[src/rtl/pipe_stage_chain_pkg.sv]
// pipe_pkg: shared constants for elastic inter-stage registers.
// Control-bit indices are common to every core stage.
package pipe_pkg;

  localparam int MAX_DEPTH = 4;

  localparam int CTRL_MEMTOREG = 0;
  localparam int CTRL_REGWRITE = 1;
  localparam int CTRL_MEMREAD  = 2;
  localparam int CTRL_MEMWRITE = 3;
  localparam int CTRL_BRANCH   = 4;

  function automatic int occ_w(input int entries);
    return $clog2(entries + 1);
  endfunction

endpackage

[src/rtl/pipe_stage_chain_slice.sv]
// pipe_slice: one elastic register slice, optional skid entry.
// Control is zeroed whenever the slot is empty.
module pipe_slice
  import pipe_pkg::*;
#(
  parameter int DATA_W = 64,
  parameter int CTRL_W = 8,
  parameter int SKID   = 0
) (
  input  logic              clk,
  input  logic              rst,
  input  logic              flush,
  input  logic              i_valid,
  input  logic [CTRL_W-1:0] i_ctrl,
  input  logic [DATA_W-1:0] i_data,
  input  logic              i_dn_ready,
  output logic              o_valid,
  output logic [CTRL_W-1:0] o_ctrl,
  output logic [DATA_W-1:0] o_data,
  output logic              o_busy,
  output logic [1:0]        o_cnt
);

  logic              r_mv;
  logic [CTRL_W-1:0] r_mc;
  logic [DATA_W-1:0] r_md;
  logic              w_sv;
  logic              w_free;

  assign w_free = ~r_mv | i_dn_ready;

  if (SKID == 0) begin : g_plain
    assign w_sv = 1'b0;

    // Main slot loads whenever it is empty or draining.
    always_ff @(posedge clk or posedge rst) begin
      if (rst) begin
        r_mv <= 1'b0;
        r_mc <= '0;
        r_md <= '0;
      end else if (flush) begin
        r_mv <= 1'b0;
      end else if (w_free) begin
        r_mv <= i_valid;
        if (i_valid) begin
          r_mc <= i_ctrl;
          r_md <= i_data;
        end
      end
    end
  end else begin : g_skid
    logic              r_sv;
    logic [CTRL_W-1:0] r_sc;
    logic [DATA_W-1:0] r_sd;

    assign w_sv = r_sv;

    // Main refills from skid first; skid parks a beat on stall.
    always_ff @(posedge clk or posedge rst) begin
      if (rst) begin
        r_mv <= 1'b0;
        r_mc <= '0;
        r_md <= '0;
        r_sv <= 1'b0;
        r_sc <= '0;
        r_sd <= '0;
      end else if (flush) begin
        r_mv <= 1'b0;
        r_sv <= 1'b0;
      end else if (w_free) begin
        if (r_sv) begin
          r_mv <= 1'b1;
          r_mc <= r_sc;
          r_md <= r_sd;
          r_sv <= 1'b0;
        end else begin
          r_mv <= i_valid;
          if (i_valid) begin
            r_mc <= i_ctrl;
            r_md <= i_data;
          end
        end
      end else if (i_valid && !r_sv) begin
        r_sv <= 1'b1;
        r_sc <= i_ctrl;
        r_sd <= i_data;
      end
    end
  end

  assign o_valid = r_mv;
  assign o_ctrl  = r_mv ? r_mc : '0;
  assign o_data  = r_md;
  assign o_busy  = (SKID != 0) ? w_sv : r_mv;
  assign o_cnt   = {1'b0, r_mv} + {1'b0, w_sv};

endmodule

[src/rtl/pipe_stage_chain.sv]
// pipe_stage_chain: DEPTH elastic slices between two core stages.
// Bubbles carry zero control; flush empties every slot.
module pipe_stage_chain
  import pipe_pkg::*;
#(
  parameter int DATA_W = 64,
  parameter int CTRL_W = 8,
  parameter int DEPTH  = 1,
  parameter int SKID   = 0
) (
  input  logic              clk,
  input  logic              rst,
  input  logic              in_valid,
  output logic              in_ready,
  input  logic [CTRL_W-1:0] in_ctrl,
  input  logic [DATA_W-1:0] in_data,
  input  logic              flush,
  output logic              out_valid,
  input  logic              out_ready,
  output logic [CTRL_W-1:0] out_ctrl,
  output logic [DATA_W-1:0] out_data,
  output logic [occ_w(DEPTH*(1+SKID))-1:0] occupancy
);

  localparam int OCC_W = occ_w(DEPTH * (1 + SKID));

  if (DEPTH < 1 || DEPTH > MAX_DEPTH) begin : g_bad_depth
    $error("pipe_stage_chain: DEPTH must be 1..%0d", MAX_DEPTH);
  end

  logic              r_en;
  logic [DEPTH:0]    w_v;
  logic [CTRL_W-1:0] w_c [DEPTH+1];
  logic [DATA_W-1:0] w_d [DEPTH+1];
  logic [DEPTH-1:0]  w_busy;
  logic [DEPTH:0]    w_rdy;
  logic [1:0]        w_cnt [DEPTH];

  // Input side stays closed until the first edge after reset.
  always_ff @(posedge clk or posedge rst) begin
    if (rst) r_en <= 1'b0;
    else     r_en <= 1'b1;
  end

  // Ready ripples tail-ward; a skid slice cuts the ripple.
  always_comb begin : p_rdy
    logic w_carry;
    w_carry      = out_ready;
    w_rdy        = '0;
    w_rdy[DEPTH] = out_ready;
    for (int i = DEPTH - 1; i >= 0; i--) begin
      if (SKID != 0) w_carry = ~w_busy[i];
      else           w_carry = ~w_busy[i] | w_carry;
      w_rdy[i] = w_carry;
    end
  end

  assign in_ready = r_en & ~flush & w_rdy[0];
  assign w_v[0]   = in_valid & in_ready;
  assign w_c[0]   = in_ctrl;
  assign w_d[0]   = in_data;

  for (genvar g = 0; g < DEPTH; g++) begin : g_slice
    pipe_slice #(
      .DATA_W(DATA_W),
      .CTRL_W(CTRL_W),
      .SKID  (SKID)
    ) u_slice (
      .clk       (clk),
      .rst       (rst),
      .flush     (flush),
      .i_valid   (w_v[g]),
      .i_ctrl    (w_c[g]),
      .i_data    (w_d[g]),
      .i_dn_ready(w_rdy[g+1]),
      .o_valid   (w_v[g+1]),
      .o_ctrl    (w_c[g+1]),
      .o_data    (w_d[g+1]),
      .o_busy    (w_busy[g]),
      .o_cnt     (w_cnt[g])
    );
  end

  // Occupancy is the sum of per-slice live entries.
  always_comb begin
    occupancy = '0;
    for (int i = 0; i < DEPTH; i++)
      occupancy = occupancy + OCC_W'(w_cnt[i]);
  end

  assign out_valid = w_v[DEPTH];
  assign out_ctrl  = w_c[DEPTH];
  assign out_data  = w_d[DEPTH];

endmodule
[config.mk]
export PLATFORM = asap7
export DESIGN_NAME = pipe_stage_chain
export DESIGN_NICKNAME = d
export VERILOG_FILES = /design/src/rtl/pipe_stage_chain_pkg.sv /design/src/rtl/pipe_stage_chain_slice.sv /design/src/rtl/pipe_stage_chain.sv
export SDC_FILE = /design/constraint.sdc
export NUM_CORES = 1
export LEC_CHECK = 0
export ABC_AREA = 1
export BUFFER_PORTS_ARGS = -buffer_cell BUFx4_ASAP7_75t_R
export CORE_UTILIZATION = 50
export CORNER = BC
export CTS_CLUSTER_DIAMETER = 5
export DETAILED_ROUTE_END_ITERATION = 12
export HOLD_SLACK_MARGIN = 15.0
export PLACE_DENSITY = 0.75
export SLEW_MARGIN = 20
export SYNTH_ARGS = -nofsm -noshare
export SYNTH_HDL_FRONTEND = slang
export SYNTH_SLANG_ARGS = --single-unit
[constraint.sdc]
# times in ps, capacitances in fF
create_clock -name clk -period 320 [get_ports clk]
set_input_delay 32 -clock clk [delete_from_list [all_inputs] [get_ports clk]]
set_output_delay 32 -clock clk [all_outputs]
set_load 10 [all_outputs]
# Word-level counts from Yosys, hierarchy flattened

Index checks and enable logic that the tools add are counted.

Add/subtract/negate cells: 0
$mul: 0
Divide/modulo/power cells: 0
$lt $le $gt $ge: 0
Eq/ne operators: 0
Shift operators: 0
Mux-type cells: 3
Bitwise gates (word level): 6
Reduce and logical (&&, ||, !) cells: 2

Operators by type and width:

| cell                | count |
|---|---|
| two-way mux 8 bit   | 1 |
| bitwise AND 1 bit   | 3 |
| AND reduction 3 bit | 1 |
| two-way mux 1 bit   | 2 |
| inverter 1 bit      | 2 |
| nonzero test 2 bit  | 1 |
| OR 1 bit            | 1 |

Register bits after elaboration: 74
Bits in latches: 0
Bits in writable memories: 0
Bits in read-only memories: 0
Bits of input ports: 77
Output and inout bits: 75
Logic and storage cells: 15
Memories: 0

# Depth between registers and ports, before layout

Gate-level depths: netlist (run 1).

Word-level depth: 6
Gate-level depth with buffers: 7
Gate-level depth less buffers: 5

# By module

From an unflattened synthesis (run 1), not the netlist that was laid out.

Cell total of the unflattened synthesis: 425
Area total of the unflattened synthesis: 63.554 sq um

Modules (own cells, without submodules):

| module           | instances | cells an instance | area an instance (sq um) |
|---|---|---|---|
| pipe_slice       | 1         | 415               | 62.402 |
| pipe_stage_chain | 1         | 10                | 1.152 |

# Worst setup path after synthesis (run 1)

No wires, ideal clock.

Path type: register to register
Start point: reg g_slice[0].u_slice.r_mv
End point: reg g_slice[0].u_slice.r_md[10]
Arrival: 146.0 ps
Required time: 304.9 ps
Setup slack: 158.9 ps
Cell stages (with the launch flop): 8
Clock period less this slack: 161.1 ps
Path through: DFFASRHQNx1 > BUFx6f > NOR2x2 > INVx3 > NAND2x2 > BUFx6f > OAI21x1 > NAND2x2

Word-level cells in the longest chain between the ends: 5

RTL lines:

| item                                     | line                                                 | RTL |
|---|---|---|
| from (decl)                              | pipe_stage_chain_slice.sv:24                         | `logic r_mv;` |
| from (signal assigned)                   | pipe_stage_chain_slice.sv:44                         | `r_mv <= i_valid;` |
| inverter 1 bit (*)                       | pipe_stage_chain_slice.sv:30, pipe_stage_chain.sv:53 |  |
| OR 1 bit (*)                             | pipe_stage_chain_slice.sv:30, pipe_stage_chain.sv:53 |  |
| bitwise AND 1 bit                        | pipe_stage_chain.sv:58                               | `assign in_ready = r_en & ~flush & w_rdy[0];` |
| bitwise AND 1 bit                        | pipe_stage_chain.sv:59                               | `assign w_v[0] = in_valid & in_ready;` |
| AND reduction 3 bit (no source line) (*) | --                                                   |  |
| to (signal assigned)                     | pipe_stage_chain_slice.sv:47                         | `r_md <= i_data;` |
| to (decl)                                | pipe_stage_chain_slice.sv:26                         | `logic [DATA_W-1:0] r_md;` |

Mark *: on every way between the ends. The rest lies on a longest branch, timed or not.
A chain may end at the register's enable or synchronous reset.

# Worst setup path after layout (run 1)

Start point: reg g_slice[0].u_slice.r_mv
End point: reg g_slice[0].u_slice.r_mc[7]

Word-level cells in the longest chain between the ends: 5

RTL lines:

| item                                     | line                                                 | RTL |
|---|---|---|
| inverter 1 bit (*)                       | pipe_stage_chain_slice.sv:30, pipe_stage_chain.sv:53 |  |
| OR 1 bit (*)                             | pipe_stage_chain_slice.sv:30, pipe_stage_chain.sv:53 |  |
| bitwise AND 1 bit                        | pipe_stage_chain.sv:58                               |  |
| bitwise AND 1 bit                        | pipe_stage_chain.sv:59                               |  |
| AND reduction 3 bit (no source line) (*) | --                                                   |  |
| to (signal assigned)                     | pipe_stage_chain_slice.sv:46                         | `r_mc <= i_ctrl;` |
| to (decl)                                | pipe_stage_chain_slice.sv:25                         | `logic [CTRL_W-1:0] r_mc;` |

Marks and branches as above.

==> impl_metrics.tcl, run 1 <==
set metrics [dict create \
    ios 152 \
    synthCells 415 \
    wl_m2_um 494 \
    crit_top_cell "NAND2x2" \
    max_slew.worst_pin.slew_ps 181.0 \
    grt_pass1_vias 4813 \
    critical_path_class "flop to flop" \
    nFillCells 627 \
    status "complete, no violations" \
    p_per_area_mw_per_mm2 13380 \
    max_stage_delay_ps 77 \
    ys_seq_area_share_pct 42.88 \
    clock-sinks 74 \
    cts_hold_buffers 76 \
    setup_slack_ps 82.19 \
    tritoncts "done" \
    first_iter_violations 98 \
    place.port_buffers 151 \
    ff2ff_setup_slack_ps 82 \
    hold_class "primary input to asynchronous set/reset pin" \
    max_slew_margin_pct 43.44 \
    grt_pass1_wl_um 2240 \
    dr_wl_m3_um 646 \
    grt_max_degree 45 \
    h-tree-depth 3 \
    crit_path_top_delay_cell "DFFASRHQNx1" \
    path_clk_slew_ps 16 \
    via_per_inst 5.963 \
    rows 42 \
    drtAntennaViolNets 0 \
    grt_usage_pct 9.610 \
    setup_tns_ps 0 \
    rr_worst_depth 6 \
    fmax_mhz 4205 \
    worstPathCellList "NOR2x2 -> INVx3 -> NAND2x2 -> BUFx3 -> OAI21x1 -> NAND2x2" \
    numCtsBuffers 9 \
    ys_seq_elements 74 \
    post-dp-hpwl_um 957.2 \
    synth_warnings 1 \
    globalRouteOverflowTotal 0 \
    hold_viol 0 \
    critPathLaunchType "flop" \
    insertion_delay_ps 45 \
    num_vias 4794 \
    diodes 0 \
    syn_area_um2 65.42 \
    p_leak_nw 45.26 \
    timing.rr.start "g_slice[0].u_slice.o_busy" \
    layout_commonest_cell "BUFx4" \
    root_buffer "BUFx4" \
    yosysTopAreaCell "DFFASRHQNx1" \
    drv_slew 0 \
    drt_wl_total_um 1361 \
    syn_avg_cell_area_um2 0.1576 \
    finalCriticalPeriod_ps 237.8 \
    fin_crit_sh_pct 74.32 \
    maxCapViolCount 0 \
    cp_max_fo 24 \
    pre_cts_slack_ps 88.11 \
    mostFrequentLayoutCells "BUFx4, BUFx2, INVx1, TIEHIx1, DFFASRHQNx1" \
    end_kind "flop" \
    nets 794 \
    drtPass1Iterations 3 \
    required_ps 352 \
    synthTopCellsByArea "DFFASRHQNx1, NAND3x1, OAI21x1, NAND2x1, NAND2x2" \
    finish.instance_area_um2 90.80 \
    die-height_um 13.44 \
    die_w_um 13.44 \
    setup_viol 0 \
    clockBufferDepth 2 \
    r2r-end "g_slice[0].u_slice.r_mc[7]" \
    synth_top_area_share_pct 42.88 \
    core_area_um2 129.2 \
    area_growth_pct 38.80 \
    drive_above_1_share_pct 40.83 \
    ir_drop_mv 4.354 \
    initial_utilization_pct 50.63 \
    yosys.cell_types.count 18 \
    globalplace.congestion 0.5282 \
    worstPathArrival_ps 270 \
    drc_errors 0 \
    wl_per_cell_um 1.693 \
    post_dp_cell_area_um2 83.08 \
    cts_resized 0 \
    die_area_um2 180.6 \
    rsz0062_at_grt "false" \
    m4WireLength_um 151 \
    postCtsSetupRepairBufs 0 \
    skew_ps 2.492 \
]
worst max-delay path, delay by kind of cell, from the launching register on:
kind | cells | cell delay [ps]
AOI/OAI and AO/OA | 1 | 13
and+or+nand+nor | 3 | 73
buffers and inverters | 2 | 46
DFF | 1 | 77
cell families after synthesis:
group | Yosys count | synth area share [%]
buffers and inverters | 110 | 12.57
AND/OR/NAND/NOR | 157 | 31.42
other | 1 | 0.06686
AO/OA/AOI/OAI | 73 | 13.06
flip-flops | 74 | 42.88
registers in the layout, indices dropped and copies added (netlist names):
signal,flops
g_slice.u_slice.o_data,64
g_slice.u_slice.r_mc,8
g_slice.u_slice.o_busy,1
r_en,1
area by class of cell:
type                       instances  area, µm²  area share (%)
tap                               84      2.449           2.697
inverter                          78      3.470           3.821
sequential                        74      28.05           30.89
tie                               75      3.281           3.613
timing repair buffer             249      23.01           25.34
clock buffer                      14      1.385           1.525
multi-input combinational        230      29.16           32.11
synth_stat cells:
library cell and number:
DFFASRHQNx1 74, OAI22x1 1, NAND2x2 26, BUFx6f 14
BUFx3 1, NOR2x2 1, OAI21x1 72, INVx2 1
BUFx4 1, NOR2x1 10, BUFx5 1, TIEHIx1 1
BUFx2 8, INVx3 1, INVx1 76, NAND2x1 48
NAND3x1 72, BUFx12f 7
how the worst max path moves through the flow:
stage	cells after the start	slack, ps	from	endpoint
finish	6	82	g_slice[0].u_slice.o_busy	g_slice[0].u_slice.r_mc[7]
floorplan	1	155	rst	g_slice[0].u_slice.o_busy
global route	3	74	g_slice[0].u_slice.o_busy	in_ready
CTS	3	80	g_slice[0].u_slice.o_busy	in_ready
global placement	6	90	g_slice[0].u_slice.o_busy	g_slice[0].u_slice.o_data[45]
detailed placement	6	88	g_slice[0].u_slice.o_busy	g_slice[0].u_slice.o_data[43]
through the flow:
stage | hold WS [ps] | power, mW | util, % | std cells
2_1_floorplan | 27.11 | 0.8458 | - | 489
3_3_place_gp | 45.24 | 0.9893 | 64.30 | 703
3_5_place_dp | 45.66 | 0.9943 | 64.30 | 703
4_1_cts | 15.18 | 1.219 | 69.66 | 793
5_1_grt | 15.07 | 1.252 | 70.28 | 804
6_report | 14.49 | 1.215 | 70.28 | 804
power breakdown:
part	switching [mW]	internal [mW]
clock	0.109	0.0969
sequential	0.0230	0.364
combinational	0.410	0.213
metal layers:
layer  part of all wire [%]  global-route usage, %  up-vias
M1                        -                      -     1810
M2                       36                  21.47     2581
M3                       47                  18.33      321
M4                       11                  3.794       80
M5                      5.1                  3.852        2
M6                        0                      0        0
M7                        0                      0        -
No activity file was read; power rests on OpenSTA's default activity.
==> run 2: changes to the inputs <==
==> constraint.sdc (replaced) <==
# times in ps, capacitances in fF
create_clock -name clk -period 220 [get_ports clk]
set_input_delay 22 -clock clk [delete_from_list [all_inputs] [get_ports clk]]
set_output_delay 22 -clock clk [all_outputs]
set_load 10 [all_outputs]
==> run 2 against run 1 <==
Net effect: core utilization rose by 4.2 points; combinational power rose by 51%; routed wire length rose by 6.4%; final cell count rose by 8.7%; critical endpoint is now in_ready; largest cell class unchanged; largest power group unchanged.
==> impl_metrics.tcl, run 2 (synthesized netlist as in run 1, its figures left out) <==
set metrics [dict create \
    r2r-end "g_slice[0].u_slice.o_data[61]" \
    maxCapViolCount 0 \
    p_leak_nw 48.79 \
    die_area_um2 180.6 \
    root_buffer "BUFx4" \
    wl_per_cell_um 1.657 \
    finalCriticalPeriod_ps 209.3 \
    ios 152 \
    grt_pass1_wl_um 2428 \
    p_sw_mw 0.8003 \
    first_iter_violations 51 \
    status "complete, no violations" \
    clkPwrFrac_pct 16.8 \
    die-height_um 13.44 \
    post-dp-hpwl_um 990.5 \
    place.port_buffers 151 \
    postCtsSetupRepairBufs 0 \
    drtAntennaViolNets 0 \
    path_clk_slew_ps 16 \
    nets 864 \
    cp_max_fo 15 \
    globalplace.congestion 0.5410 \
    max_slew_margin_pct 49.42 \
    setup_viol 0 \
    worstPathArrival_ps 187 \
    rsz0062_at_grt "false" \
    grt_usage_pct 10.33 \
    critPathLaunchType "flop" \
    end_kind "output port" \
    clockBufferDepth 2 \
    p_per_area_mw_per_mm2 18720 \
    drtPass1Iterations 3 \
    numCtsBuffers 9 \
    mostFrequentLayoutCells "BUFx4, BUFx2, INVx1, TIEHIx1, DFFASRHQNx1" \
    drive_above_1_share_pct 46.08 \
    h-tree-depth 3 \
    layout_commonest_cell "BUFx4" \
    initial_utilization_pct 50.63 \
    fmax_mhz 4778 \
    nFillCells 599 \
    clock-sinks 74 \
    cts_resized 0 \
    num_vias 5081 \
    drt_wl_total_um 1448 \
    max_slew.worst_pin.slew_ps 161.9 \
    internal-power_mw 1.002 \
    area_growth_pct 47.11 \
    hold_viol 0 \
    skew_ps 2.250 \
    diodes 0 \
    rows 42 \
    p_seq_share_pct 31.1 \
    timing.rr.start "g_slice[0].u_slice.o_busy" \
    ir_drop_mv 7.205 \
    via_per_inst 5.814 \
    sw_frac_of_total_pct 44.41 \
    setup_tns_ps 0 \
    ff2ff_setup_slack_ps 42 \
    largest_reg_flops 64 \
    drc_errors 0 \
    globalRouteOverflowTotal 0 \
    critical_path_class "flop to output port" \
    p_comb_share_pct 52.0 \
    grt_max_degree 75 \
    fin_crit_sh_pct 95.13 \
    drv_slew 0 \
    core_area_um2 129.2 \
    die_w_um 13.44 \
    cts_hold_buffers 147 \
    whs_ps 17.80 \
    rr_worst_depth 6 \
    required_ps 198 \
    tritoncts "done" \
    hold_class "primary input to asynchronous set/reset pin" \
    grt_pass1_vias 5155 \
    insertion_delay_ps 46 \
]
run 2: cell types whose count changed in the layout (fill, tap and decap cells not counted):
cell    before  now
BUFx6f       5    9
BUFx2       91  154
BUFx3        6    9
run 2: how the worst max path moves through the flow:
stage	from	endpoint	slack [ps]	depth (start not counted)
detailed placement	g_slice[0].u_slice.o_busy	g_slice[0].u_slice.o_data[61]	47	6
global placement	g_slice[0].u_slice.o_busy	g_slice[0].u_slice.o_data[61]	50	6
CTS	r_en	in_ready	11	4
global route	r_en	in_ready	5	4
floorplan	g_slice[0].u_slice.o_busy	g_slice[0].u_slice.o_data[10]	59	7
finish	r_en	in_ready	11	4
run 2: layout make-up:
type | count | area [µm²] | share of cell area [%]
multi-input cells | 230 | 29.16 | 30.30
repair buffers | 319 | 28.45 | 29.56
flip-flops and latches | 74 | 28.05 | 29.15
clock buffers | 14 | 1.385 | 1.439
inverters | 78 | 3.470 | 3.606
well taps | 84 | 2.449 | 2.545
tie cells | 75 | 3.281 | 3.409
run 2: layer usage:
layer | wire length [µm] | global-route usage [%] | vias up | part of all wire (%)
M2 | 503 | 22.52 | 2722 | 35
M6 | 0 | 0 | 0 | 0
M4 | 148 | 3.373 | 78 | 10
M7 | 0 | 0 | - | 0
M1 | - | - | 1950 | -
M5 | 68 | 3.735 | 0 | 4.7
M3 | 726 | 21.03 | 331 | 50
run 2: power groups by stage:
stage / logic, mW / registers, mW / clock network [mW]
floorplan: 0.661 / 0.569 / 0
global placement: 0.874 / 0.571 / 0
detailed placement: 0.881 / 0.571 / 0
CTS: 0.940 / 0.561 / 0.307
global route: 0.969 / 0.565 / 0.323
finish: 0.938 / 0.561 / 0.303
run 2: metrics by stage:
stage / util [%] / setup WS, ps / instances / power [mW] / cell area [µm²]
after floorplan: - / 58.94 / 489 / 1.230 / 68.66
after global placement: 64.95 / 49.92 / 710 / 1.445 / 83.92
after detailed placement: 64.95 / 47.41 / 710 / 1.453 / 83.92
after CTS: 74.32 / 10.71 / 871 / 1.808 / 96.02
after global routing: 74.49 / 4.810 / 874 / 1.858 / 96.24
final: 74.49 / 10.72 / 874 / 1.802 / 96.24
run 2: worst max-delay path, stage by stage, from the launching register on:
cell         delay, ps
DFFASRHQNx1         45
INVx1                9
NAND2x1             14
NOR2x2              29
BUFx4               39
